==> config.mk <==
export PLATFORM = asap7
export DESIGN_NAME = track_box_ctrl
export DESIGN_NICKNAME = d
export VERILOG_FILES = /design/src/rtl/track_box_ctrl.sv
export SDC_FILE = /design/constraint.sdc
export NUM_CORES = 1
export LEC_CHECK = 0
export BUFFER_PORTS_ARGS = -buffer_cell BUFx4_ASAP7_75t_R
export CORE_MARGIN = 3
export CORE_UTILIZATION = 45
export CORNER = WC
export CTS_CLUSTER_SIZE = 20
export DETAILED_ROUTE_END_ITERATION = 10
export RECOVER_POWER = 100
export SYNTH_ARGS = -nofsm -noshare
export SYNTH_HDL_FRONTEND = slang
export SYNTH_SLANG_ARGS = --single-unit
==> constraint.sdc <==
# times in ps, capacitances in fF
create_clock -name pclk -period 1176 [get_ports pclk]
set_input_delay 117.6 -clock pclk [delete_from_list [all_inputs] [get_ports pclk]]
set_output_delay 117.6 -clock pclk [all_outputs]
set_load 1 [all_outputs]
==> src/rtl/track_box_ctrl.sv <==
// Per-frame mask bounding-box accumulator with SEARCH/ACQUIRE/LOCKED/COAST tracking FSM.
// Latency: frame_done and box/state update 2 cycles after the frame-end pixel; no backpressure.
module track_box_ctrl #(
    parameter int IMG_WIDTH   = 320,
    parameter int IMG_HEIGHT  = 240,
    parameter int MIN_PIXELS  = 64,
    parameter int LOCK_FRAMES = 2,
    parameter int LOST_FRAMES = 4
) (
    input  logic        pclk,
    input  logic        rst,
    input  logic        pix_valid,
    input  logic        binary_in,
    input  logic [11:0] h_cnt,
    input  logic [10:0] v_cnt,
    output logic        box_valid,
    output logic [11:0] box_x0,
    output logic [11:0] box_x1,
    output logic [10:0] box_y0,
    output logic [10:0] box_y1,
    output logic        frame_done,
    output logic [1:0]  track_state
);

    typedef enum logic [1:0] {
        SEARCH  = 2'd0,
        ACQUIRE = 2'd1,
        LOCKED  = 2'd2,
        COAST   = 2'd3
    } state_t;

    logic        qual, is_start, is_end, acc_en, eval_d;
    logic        armed_q, armed_d, seen_q, seen_d, seen_b;
    logic [16:0] cnt_q, cnt_d, cnt_b;
    logic [11:0] xmin_q, xmin_d, xmin_b, xmax_q, xmax_d, xmax_b;
    logic [10:0] ymin_q, ymin_d, ymin_b, ymax_q, ymax_d, ymax_b;

    logic        eval_q;
    logic [16:0] snap_cnt_q;
    logic [45:0] snap_box_q;
    logic        hit;

    state_t      state_q;
    logic [7:0]  run_q, miss_q;
    logic [45:0] box_q;
    logic        box_valid_q, frame_done_q;

    assign qual     = pix_valid && (h_cnt < 12'(IMG_WIDTH)) && (v_cnt < 11'(IMG_HEIGHT));
    assign is_start = qual && (h_cnt == 12'd0) && (v_cnt == 11'd0);
    assign is_end   = qual && (h_cnt == 12'(IMG_WIDTH - 1)) && (v_cnt == 11'(IMG_HEIGHT - 1));
    assign acc_en   = qual && (armed_q || is_start);
    assign eval_d   = acc_en && is_end;

    // A frame start restarts from a cleared base so the start pixel itself accumulates.
    always_comb begin
        cnt_b   = is_start ? 17'd0 : cnt_q;
        xmin_b  = is_start ? 12'd0 : xmin_q;
        xmax_b  = is_start ? 12'd0 : xmax_q;
        ymin_b  = is_start ? 11'd0 : ymin_q;
        ymax_b  = is_start ? 11'd0 : ymax_q;
        seen_b  = is_start ? 1'b0  : seen_q;
        cnt_d   = cnt_q;
        xmin_d  = xmin_q;
        xmax_d  = xmax_q;
        ymin_d  = ymin_q;
        ymax_d  = ymax_q;
        seen_d  = seen_q;
        armed_d = armed_q;
        if (acc_en) begin
            cnt_d   = cnt_b;
            xmin_d  = xmin_b;
            xmax_d  = xmax_b;
            ymin_d  = ymin_b;
            ymax_d  = ymax_b;
            seen_d  = seen_b;
            armed_d = !is_end;
            if (binary_in) begin
                if (cnt_b != 17'h1FFFF) begin
                    cnt_d = cnt_b + 17'd1;
                end
                seen_d = 1'b1;
                if (!seen_b) begin
                    xmin_d = h_cnt;
                    xmax_d = h_cnt;
                    ymin_d = v_cnt;
                    ymax_d = v_cnt;
                end else begin
                    if (h_cnt < xmin_b) xmin_d = h_cnt;
                    if (h_cnt > xmax_b) xmax_d = h_cnt;
                    if (v_cnt < ymin_b) ymin_d = v_cnt;
                    if (v_cnt > ymax_b) ymax_d = v_cnt;
                end
            end
        end
    end

    // Snapshot decouples the pending evaluation from a new frame starting right behind it.
    always_ff @(posedge pclk) begin
        if (rst) begin
            armed_q    <= 1'b0;
            seen_q     <= 1'b0;
            cnt_q      <= '0;
            xmin_q     <= '0;
            xmax_q     <= '0;
            ymin_q     <= '0;
            ymax_q     <= '0;
            eval_q     <= 1'b0;
            snap_cnt_q <= '0;
            snap_box_q <= '0;
        end else begin
            armed_q <= armed_d;
            seen_q  <= seen_d;
            cnt_q   <= cnt_d;
            xmin_q  <= xmin_d;
            xmax_q  <= xmax_d;
            ymin_q  <= ymin_d;
            ymax_q  <= ymax_d;
            eval_q  <= eval_d;
            if (eval_d) begin
                snap_cnt_q <= cnt_d;
                snap_box_q <= {xmin_d, xmax_d, ymin_d, ymax_d};
            end
        end
    end

    assign hit = (snap_cnt_q >= 17'(MIN_PIXELS));

    always_ff @(posedge pclk) begin
        if (rst) begin
            state_q      <= SEARCH;
            run_q        <= '0;
            miss_q       <= '0;
            box_q        <= '0;
            box_valid_q  <= 1'b0;
            frame_done_q <= 1'b0;
        end else begin
            frame_done_q <= eval_q;
            if (eval_q) begin
                case (state_q)
                    SEARCH: begin
                        if (hit) begin
                            if (LOCK_FRAMES <= 1) begin
                                state_q     <= LOCKED;
                                box_q       <= snap_box_q;
                                box_valid_q <= 1'b1;
                            end else begin
                                state_q <= ACQUIRE;
                                run_q   <= 8'd1;
                            end
                        end
                    end
                    ACQUIRE: begin
                        if (!hit) begin
                            state_q <= SEARCH;
                            run_q   <= '0;
                        end else if ((run_q + 8'd1) >= 8'(LOCK_FRAMES)) begin
                            state_q     <= LOCKED;
                            run_q       <= '0;
                            box_q       <= snap_box_q;
                            box_valid_q <= 1'b1;
                        end else begin
                            run_q <= run_q + 8'd1;
                        end
                    end
                    LOCKED: begin
                        if (hit) begin
                            box_q <= snap_box_q;
                        end else if (LOST_FRAMES <= 1) begin
                            state_q     <= SEARCH;
                            box_valid_q <= 1'b0;
                        end else begin
                            state_q <= COAST;
                            miss_q  <= 8'd1;
                        end
                    end
                    default: begin
                        if (hit) begin
                            state_q <= LOCKED;
                            miss_q  <= '0;
                            box_q   <= snap_box_q;
                        end else if ((miss_q + 8'd1) >= 8'(LOST_FRAMES)) begin
                            state_q     <= SEARCH;
                            miss_q      <= '0;
                            box_valid_q <= 1'b0;
                        end else begin
                            miss_q <= miss_q + 8'd1;
                        end
                    end
                endcase
            end
        end
    end

    assign track_state = state_q;
    assign box_valid   = box_valid_q;
    assign frame_done  = frame_done_q;
    assign {box_x0, box_x1, box_y0, box_y1} = box_q;

endmodule

==> results.json, run 1 <==
{
  "p_per_area_mw_per_mm2": 1930,
  "syn_avg_cell_area_um2": 0.124,
  "fin_crit_ps": 914,
  "h-tree-depth": 4,
  "maxCapViolations": 1,
  "dp.cells": 1183,
  "clockRootBuffer": "BUFx4",
  "slew_violations": 145,
  "rsz0062_at_grt": "no",
  "insertion_delay_ps": 130,
  "stdcell_count": 1215,
  "cts_tree": "done",
  "cpPeakStageDelay_ps": 404,
  "synth_warnings": 1,
  "area_growth_syn_to_layout_pct": 3.91,
  "clock_sinks": 176,
  "arrival_ps": 1007,
  "finalCritPeriodShare": 0.777,
  "utilization": 0.479,
  "row_count": 64,
  "fmax_ghz": 1.09,
  "overflow": 0,
  "wl_per_cell_um": 2.50,
  "cp_data_required_time_ps": 1270,
  "crit_slowest_cell": "INVx1",
  "syn-cell-area_um2": 141,
  "synth_nets": 1162,
  "dieArea_um2": 561,
  "ant_nets": 0,
  "vias": 9239,
  "grt_max_degree": 84,
  "ir_drop_mv": 1.02,
  "cts_resized": 0,
  "final_area_um2": 146,
  "synthArstFlopShare": 0,
  "core_um2": 305,
  "die_w_um": 23.7,
  "start_util": 0.461,
  "worst_setup_path_start_kind": "input pin",
  "setup_violations": 0,
  "status": "finished, violations left",
  "cts_buffers": 17,
  "fin_worst_skew_ps": 11.3,
  "end_kind": "flip-flop",
  "grt_pass1_wl_mm": 4.58,
  "hp-class": "input pin to flip-flop",
  "viasPerCell": 7.60,
  "relSlewSlack": -1.47,
  "setup_tns_ps": 0,
  "io_pins": 77,
  "path_common_cell": "BUFx2",
  "numPortBuffers": 76,
  "power.static_leakage_nw": 2080,
  "grt_pass1_vias": 8043,
  "drive_above_1_share": 0.372,
  "ys_seq_elements": 176,
  "diodes": 0,
  "tightest_slew_ps": 790,
  "hold_ws_ps": 66.7,
  "violations": "capacitance limit, slew limit",
  "path_cells": "BUFx2 > INVx1 > BUFx2 > AND3x1",
  "track_usage": 0.0641,
  "clock_path_buffers": 2,
  "drtIter0Drc": 294,
  "synth_cell_types": 39,
  "synth_top_area_frac": 0.365,
  "nets": 1101,
  "synth_top_cell_by_area": "DFFHQNx1",
  "path_clk_slew_ps": 30,
  "postPlaceCellArea_um2": 140,
  "place_congestion": 0.569,
  "criticalPathCategory": "input pin to flip-flop",
  "dominantRegCellSynth": "DFFHQNx1",
  "worstPathMaxFanout": 83,
  "postRouteWirelength_mm": 3.03,
  "synthTopCellsByArea": "DFFHQNx1, OA211x2, BUFx2",
  "ys_seq_area_frac": 0.365,
  "route.detailed.drc": 0,
  "synth_cells": 1135,
  "post-cts-setup-buffers": 0,
  "fp.dieH_um": 23.7,
  "firstDrtPassIters": 4,
  "holdBufCountCts": 0,
  "finalHoldViolCount": 0,
  "dp_hpwl_mm": 2.23
}
-- state kept, by name, indices dropped and copies added (netlist names), 2 cells and up --
register	cells
cnt_q	17
box_q	46
miss_q	2
snap_cnt_q	11
track_state	2
snap_box_q	46
xmin_q	12
xmax_q	12
ymax_q	11
ymin_q	11
-- layout by cell type, fill, tap and decap left out, types with 13 or more instances in the layout --
| master | Yosys | layout |
|---|---|---|
| INVx1 | 140 | 140 |
| BUFx4 | 0 | 75 |
| OR3x1 | 43 | 43 |
| XNOR2x2 | 14 | 14 |
| AND3x1 | 43 | 43 |
| OA21x2 | 74 | 74 |
| NAND2x1 | 97 | 97 |
| AO21x1 | 32 | 32 |
| AND2x2 | 45 | 45 |
| AOI21x1 | 18 | 18 |
| OA211x2 | 105 | 105 |
| BUFx10 | 0 | 17 |
| NOR2x1 | 52 | 52 |
| DFFHQNx1 | 176 | 176 |
| OA31x2 | 13 | 13 |
-- path summary, 6_finish.rpt --
check | slack, ps | from | end | cells past startpoint
worst max-delay path | 262 | rst | ymin_q[9]$_SDFF_PP0_ | 4
worst min-delay path | 67 | h_cnt[5] | xmax_q[5]$_SDFF_PP0_ | 3
worst max register to register | 538 | armed_q$_SDFFE_PP0P_ | snap_box_q[7]$_SDFFE_PP0P_ | 4
worst min register to register | 91 | snap_box_q[19]$_SDFFE_PP0P_ | snap_box_q[19]$_SDFFE_PP0P_ | 1
-- cells by family (layout without fill, tap and decap cells) --
group | after synthesis | count (layout) | share of synthesized area
AO/OA/AOI/OAI | 298 | 298 | 0.254
buffers and inverters | 305 | 257 | 0.139
flip-flops | 176 | 176 | 0.365
adder cells (fa/ha/maj) | 5 | 5 | 0.00466
AND/OR/NAND/NOR | 328 | 328 | 0.211
XOR/XNOR | 23 | 23 | 0.0262
-- synthesized netlist by cell type, types with 16 or more instances --
cell type / instances
INVx1: 140
AOI21x1: 18
AO21x1: 32
NAND2x1: 97
AND2x2: 45
DFFHQNx1: 176
OA21x2: 74
BUFx6f: 16
AND3x1: 43
NOR2x1: 52
OR3x1: 43
OA211x2: 105
BUFx2: 134
-- worst max-delay path, delay by kind of cell --
kind	cells	cell delay, ps
buf+inv	3	747
simple gates	1	74
-- per-stage QoR --
stage / setup WS (ps) / power (mW)
floorplan: 428 / 0.155
detailed placement: 279 / 0.158
CTS: 404 / 0.284
finish: 262 / 0.282
global placement: 288 / 0.158
global route: 225 / 0.289
-- power breakdown --
part / switching (mW) / total (mW) / internal (mW)
logic: 0.00692 / 0.0128 / 0.00435
registers: 0.0000000000149 / 0.140 / 0.139
clock network: 0.0585 / 0.129 / 0.0709
total: 0.0654 / 0.282 / 0.215
-- per-layer routing --
metal  routed length (um)  up-vias  GRT usage
M1                      -     3639          -
M2                   1420     5101      0.168
M3                   1240      445      0.106
M4                    285       52     0.0240
M5                     80        2     0.0160
M6                      0        0          0
M7                      0        -          0
-- final cells by class --
type | instances | area (um2)
fill | 1576 | 159
multi-input combinational | 654 | 69.7
sequential | 176 | 51.3
timing repair buffer | 85 | 8.43
inverter | 140 | 6.12
clock buffer | 22 | 4.68
tap | 128 | 3.73
clock inverter | 10 | 2.20
Power figures use the tool's default switching activity.
==> run 2, diff against run 1 <==
Settings changed: PLACE_DENSITY from default to 0.67.
Clock period 1176 ps to 755 ps, I/O delays scaled along.
==> run 2 against run 1 <==
  * The flow finishes with violations (slew limit)
  * First-iteration DRC count down 29%
  * Combinational power up 55%
  * Sequential share of layout area down 0.67 points
  * Clock-buffer cell count down 4
  * Setup slack worse by 160 ps
  * Routed wire length down 1.6%
  * Cell count up 2.6%
==> results.json, run 2 (same netlist as run 1, synthesis figures left out) <==
{
  "status": "finished, violations left",
  "violations": "slew limit",
  "track_usage": 0.0630,
  "clock_sinks": 176,
  "drive_above_1_share": 0.391,
  "rsz0062_at_grt": "no",
  "setup_violations": 0,
  "relSlewSlack": -0.251,
  "setup_tns_ps": 0,
  "finalCritPeriodShare": 0.871,
  "cp_data_required_time_ps": 860,
  "min_to": "xmax_q[5]$_SDFF_PP0_",
  "path_cells": "BUFx4 > OR4x1 > OR5x1 > BUFx2 > NOR3x2 > BUFx2 > OR4x1 > OA211x2 > BUFx2 > AND3x1 > XNOR2x2 > NAND2x1 > AOI211x1",
  "p_per_area_mw_per_mm2": 2870,
  "ir_drop_mv": 1.47,
  "clockRootBuffer": "BUFx4",
  "slew_violations": 44,
  "fmax_ghz": 1.52,
  "worstPathMaxFanout": 12,
  "cts_tree": "done",
  "overflow": 0,
  "arrival_ps": 763,
  "reg2regPathDepth": 9,
  "cpPeakStageDelay_ps": 79,
  "h-tree-depth": 4,
  "end_kind": "flip-flop",
  "holdBufCountCts": 0,
  "insertion_delay_ps": 131,
  "largest_registers": "box_q: 46 flops, snap_box_q: 46 flops, cnt_q: 17 flops",
  "drtIter0Drc": 209,
  "min_from": "h_cnt[5]",
  "maxCapViolations": 0,
  "area_growth_syn_to_layout_pct": 5.94,
  "fin_worst_skew_ps": 11.4,
  "final_common_cell": "DFFHQNx1",
  "dieArea_um2": 561,
  "worst_setup_path_start_kind": "input pin",
  "holdPathStages": 3,
  "crit_slowest_cell": "OR5x1",
  "grt_max_degree": 76,
  "finalHoldViolCount": 0,
  "grt_pass1_wl_mm": 4.53,
  "row_count": 64,
  "fp.dieH_um": 23.7,
  "cts_buffers": 17,
  "utilization": 0.488,
  "firstDrtPassIters": 4,
  "viasPerCell": 7.53,
  "tightest_slew_ps": 400,
  "cts_resized": 0,
  "vias": 9382,
  "r2r_slack_ps": 134,
  "grt_pass1_vias": 8082,
  "dp_hpwl_mm": 2.26,
  "hp-class": "input pin to flip-flop",
  "wl_per_cell_um": 2.39,
  "start_util": 0.461,
  "ant_nets": 0,
  "fin_crit_ps": 658,
  "numPortBuffers": 76,
  "path_common_cell": "BUFx2",
  "worstReg2RegEnd": "snap_box_q[27]$_SDFFE_PP0P_",
  "layout_common_cells": "DFFHQNx1, INVx1, OA211x2",
  "criticalPathCategory": "input pin to flip-flop",
  "postRouteWirelength_mm": 2.98,
  "rr_startpoint": "xmax_q[9]$_SDFF_PP0_",
  "route.detailed.drc": 0,
  "power.static_leakage_nw": 2130,
  "place_congestion": 0.587,
  "path_clk_slew_ps": 30,
  "clock_path_buffers": 2,
  "diodes": 0,
  "io_pins": 77,
  "post-cts-setup-buffers": 0,
  "die_w_um": 23.7,
  "nets": 1132,
  "core_um2": 305
}
## run 2: worst max-delay path by stage
| stage | startpoint | end | slack (ps) | cells past startpoint |
|---|---|---|---|---|
| global placement | v_cnt[0] | snap_box_q[38]$_SDFFE_PP0P_ | 15 | 11 |
| global route | v_cnt[8] | snap_cnt_q[6]$_SDFFE_PP0P_ | 86 | 13 |
| floorplan | v_cnt[4] | snap_box_q[0]$_SDFFE_PP0P_ | 49 | 14 |
| finish | v_cnt[8] | snap_cnt_q[6]$_SDFFE_PP0P_ | 97 | 13 |
| CTS | v_cnt[0] | snap_box_q[42]$_SDFFE_PP0P_ | 140 | 11 |
| detailed placement | v_cnt[0] | snap_box_q[38]$_SDFFE_PP0P_ | 8 | 11 |
## run 2: cell type report
cell class	instances	area [um2]
sequential	176	51.3
tap	128	3.73
clock inverter	14	3.25
multi-input combinational	654	69.9
clock buffer	18	3.81
fill	1562	156
timing repair buffer	116	11.0
inverter	140	6.12
## run 2: worst max-delay path, delay by kind of cell
family                 cells  cell delay, ps
AND/OR/NAND/NOR            6             315
buffers and inverters      4             222
AO/OA/AOI/OAI              2              84
XOR/XNOR                   1              58
## run 2: power by group
part	switching, mW	total (mW)	internal [mW]
registers	0.0000000000227	0.217	0.217
logic	0.0112	0.0199	0.00716
clock network	0.0948	0.190	0.0949
## run 2: through the flow
step                instance area, um2  worst slack (ps)  std cells  hold slack [ps]  power, mW
finish                             149              97.4       1246             21.2      0.427
global route                       149              85.9       1246             14.1      0.436
CTS                                149               140       1246             20.3      0.429
detailed placement                 142              8.38       1214             88.3      0.246
global placement                   142              14.9       1214             89.4      0.245
floorplan                          141              48.7       1135             86.0      0.240
## run 2: metal layers
metal | up-vias | routed length [um] | global-route usage
M3 | 503 | 1310 | 0.112
M4 | 52 | 260 | 0.0194
M6 | 0 | 0 | 0
M5 | 0 | 79 | 0.0149
M7 | - | 0 | 0
M1 | 3700 | - | -
M2 | 5127 | 1330 | 0.160
==> run 3, diff against run 2 <==
Clock period 755 ps to 590 ps, I/O delays scaled along.
==> run 3 against run 2 <==
  * The flow now finishes without violations
  * Combinational power grew 40%
  * Via count rose by 3.1%
  * Clock-buffer cell count up 1
  * Flip-flop and latch count stayed put
  * Setup slack got worse by 94 ps
  * Non-clock buffer count is 89 higher
  * Clock power rose by 31%
  * Sequential share of layout area is 1.8 points lower
==> results.json, run 3 (same netlist as run 1, synthesis figures left out) <==
{
  "status": "finished clean",
  "r2r_slack_ps": 15,
  "relSlewSlack": 0.0280,
  "cp_data_required_time_ps": 703,
  "cts_resized": 0,
  "viasPerCell": 7.24,
  "p_per_area_mw_per_mm2": 3530,
  "min_to": "frame_done$_SDFF_PP0_",
  "min_from": "rst",
  "cpPeakStageDelay_ps": 75,
  "path_clk_slew_ps": 27,
  "insertion_delay_ps": 129,
  "maxCapViolations": 0,
  "finalCritPeriodShare": 0.994,
  "fmax_ghz": 1.71,
  "diodes": 0,
  "overflow": 0,
  "ir_drop_mv": 2.01,
  "critPathBufInv": 3,
  "row_count": 64,
  "power.static_leakage_nw": 2340,
  "h-tree-depth": 4,
  "numPortBuffers": 76,
  "reg2regPathDepth": 9,
  "arrival_ps": 700,
  "clock_sinks": 176,
  "place_congestion": 0.567,
  "hp-class": "input pin to flip-flop",
  "nets": 1221,
  "layout_common_cells": "DFFHQNx1, INVx1, OA211x2",
  "finalHoldViolCount": 0,
  "m4_length_um": 238,
  "dieArea_um2": 561,
  "criticalPathCategory": "input pin to flip-flop",
  "clockRootBuffer": "BUFx4",
  "hold_ws_ps": 12.5,
  "final_common_cell": "DFFHQNx1",
  "worstReg2RegEnd": "snap_box_q[29]$_SDFFE_PP0P_",
  "grt_pass1_wl_mm": 4.59,
  "dp.cells": 1302,
  "core_um2": 305,
  "io_pins": 77,
  "postRouteWirelength_mm": 3.01,
  "worst_setup_path_start_kind": "input pin",
  "dp_hpwl_mm": 2.34,
  "wl_per_cell_um": 2.25,
  "drtIter0Drc": 240,
  "route.detailed.drc": 0,
  "clock_path_buffers": 2,
  "cpLargestDelayFamily": "simple AND/OR/NAND/NOR gates",
  "m3_wirelength_mm": 1.36,
  "grt_pass1_vias": 8479,
  "die_w_um": 23.7,
  "path_cells": "BUFx4 > OR4x1 > OR5x1 > BUFx2 > OA31x2 > XNOR2x2 > OR5x1 > OR3x1 > AO221x1 > BUFx2 > AND3x1 > OA21x2",
  "grt_max_degree": 51,
  "drt-m2-wl_mm": 1.31,
  "start_util": 0.461,
  "setup_violations": 0,
  "fin_crit_ps": 586,
  "rsz0062_at_grt": "no",
  "slew_violations": 0,
  "crit_slowest_cell": "OR5x1",
  "fp.dieH_um": 23.7,
  "rr_startpoint": "xmax_q[9]$_SDFF_PP0_",
  "fin_worst_skew_ps": 10.1,
  "vias": 9669,
  "cts_tree": "done",
  "stdcell_count": 1335,
  "end_kind": "flip-flop",
  "largest_registers": "box_q: 46 flops, snap_box_q: 46 flops, cnt_q: 17 flops",
  "drive_above_1_share": 0.439,
  "firstDrtPassIters": 4,
  "area_growth_syn_to_layout_pct": 11.8,
  "tightest_slew_ps": 311,
  "worstPathMaxFanout": 7,
  "holdPathStages": 3,
  "cts_buffers": 17,
  "top_layer": "M5",
  "track_usage": 0.0639,
  "ant_nets": 0
}
[run 3: cell type report]
type                       instances  area, um2
timing repair buffer             205       18.6
clock inverter                    13       3.19
clock buffer                      19       4.01
sequential                       176       51.3
multi-input combinational        654       70.3
tap                              128       3.73
fill                            1580        148
inverter                         140       6.17
[run 3: per-layer routing]
metal  GRT usage  vias up
M5        0.0187        0
M7             0        -
M3         0.118      484
M2         0.157     5243
M4        0.0159       64
M1             -     3878
M6             0        0
[run 3: worst reg2reg max path, stage delays in order, from the launching register on]
cell and delay [ps]:
DFFHQNx1 89, XNOR2x2 64, OR3x1 45, OA31x2 41
AO32x1 62, NOR2x1 20, AND5x1 68, OA21x2 67
OA21x2 56, OA211x2 42
[run 3: worst max-delay path by stage]
stage / startpoint / cells past startpoint / to / slack [ps]
after floorplan: v_cnt[10] / 14 / snap_box_q[30]$_SDFFE_PP0P_ / -78
after global placement: v_cnt[8] / 12 / xmin_q[2]$_SDFF_PP0_ / -89
after detailed placement: v_cnt[8] / 12 / xmin_q[2]$_SDFF_PP0_ / -95
after CTS: xmax_q[9]$_SDFF_PP0_ / 9 / snap_box_q[29]$_SDFFE_PP0P_ / 23
after global routing: v_cnt[8] / 14 / snap_box_q[17]$_SDFFE_PP0P_ / 4
final: v_cnt[8] / 12 / xmin_q[2]$_SDFF_PP0_ / 4
[run 3: repair_timing]
item	4_1_cts	5_1_grt
setup buffers	0	0
endpoints found under the hold margin	9	0
hold buffers	1	0
[run 3: where the power goes]
| part | internal (mW) | leakage [nW] | switching (mW) |
|---|---|---|---|
| clock network | 0.127 | 112 | 0.122 |
| registers | 0.278 | 440 | 0.0000000000287 |
| logic | 0.0113 | 1790 | 0.0149 |
| total | 0.416 | 2340 | 0.136 |
[run 3: through the flow]
stage          utilization  power, mW  TNS (ps)  area, um2  worst slack [ps]
3_5_place_dp         0.493      0.316     -7881        150             -95.5
6_report             0.515      0.554         0        157              3.56
3_3_place_gp         0.493      0.316     -7404        150             -88.9
5_1_grt              0.515      0.566         0        157              3.60
2_1_floorplan            -      0.307     -3804        142             -78.5
4_1_cts              0.517      0.557         0        158              22.8
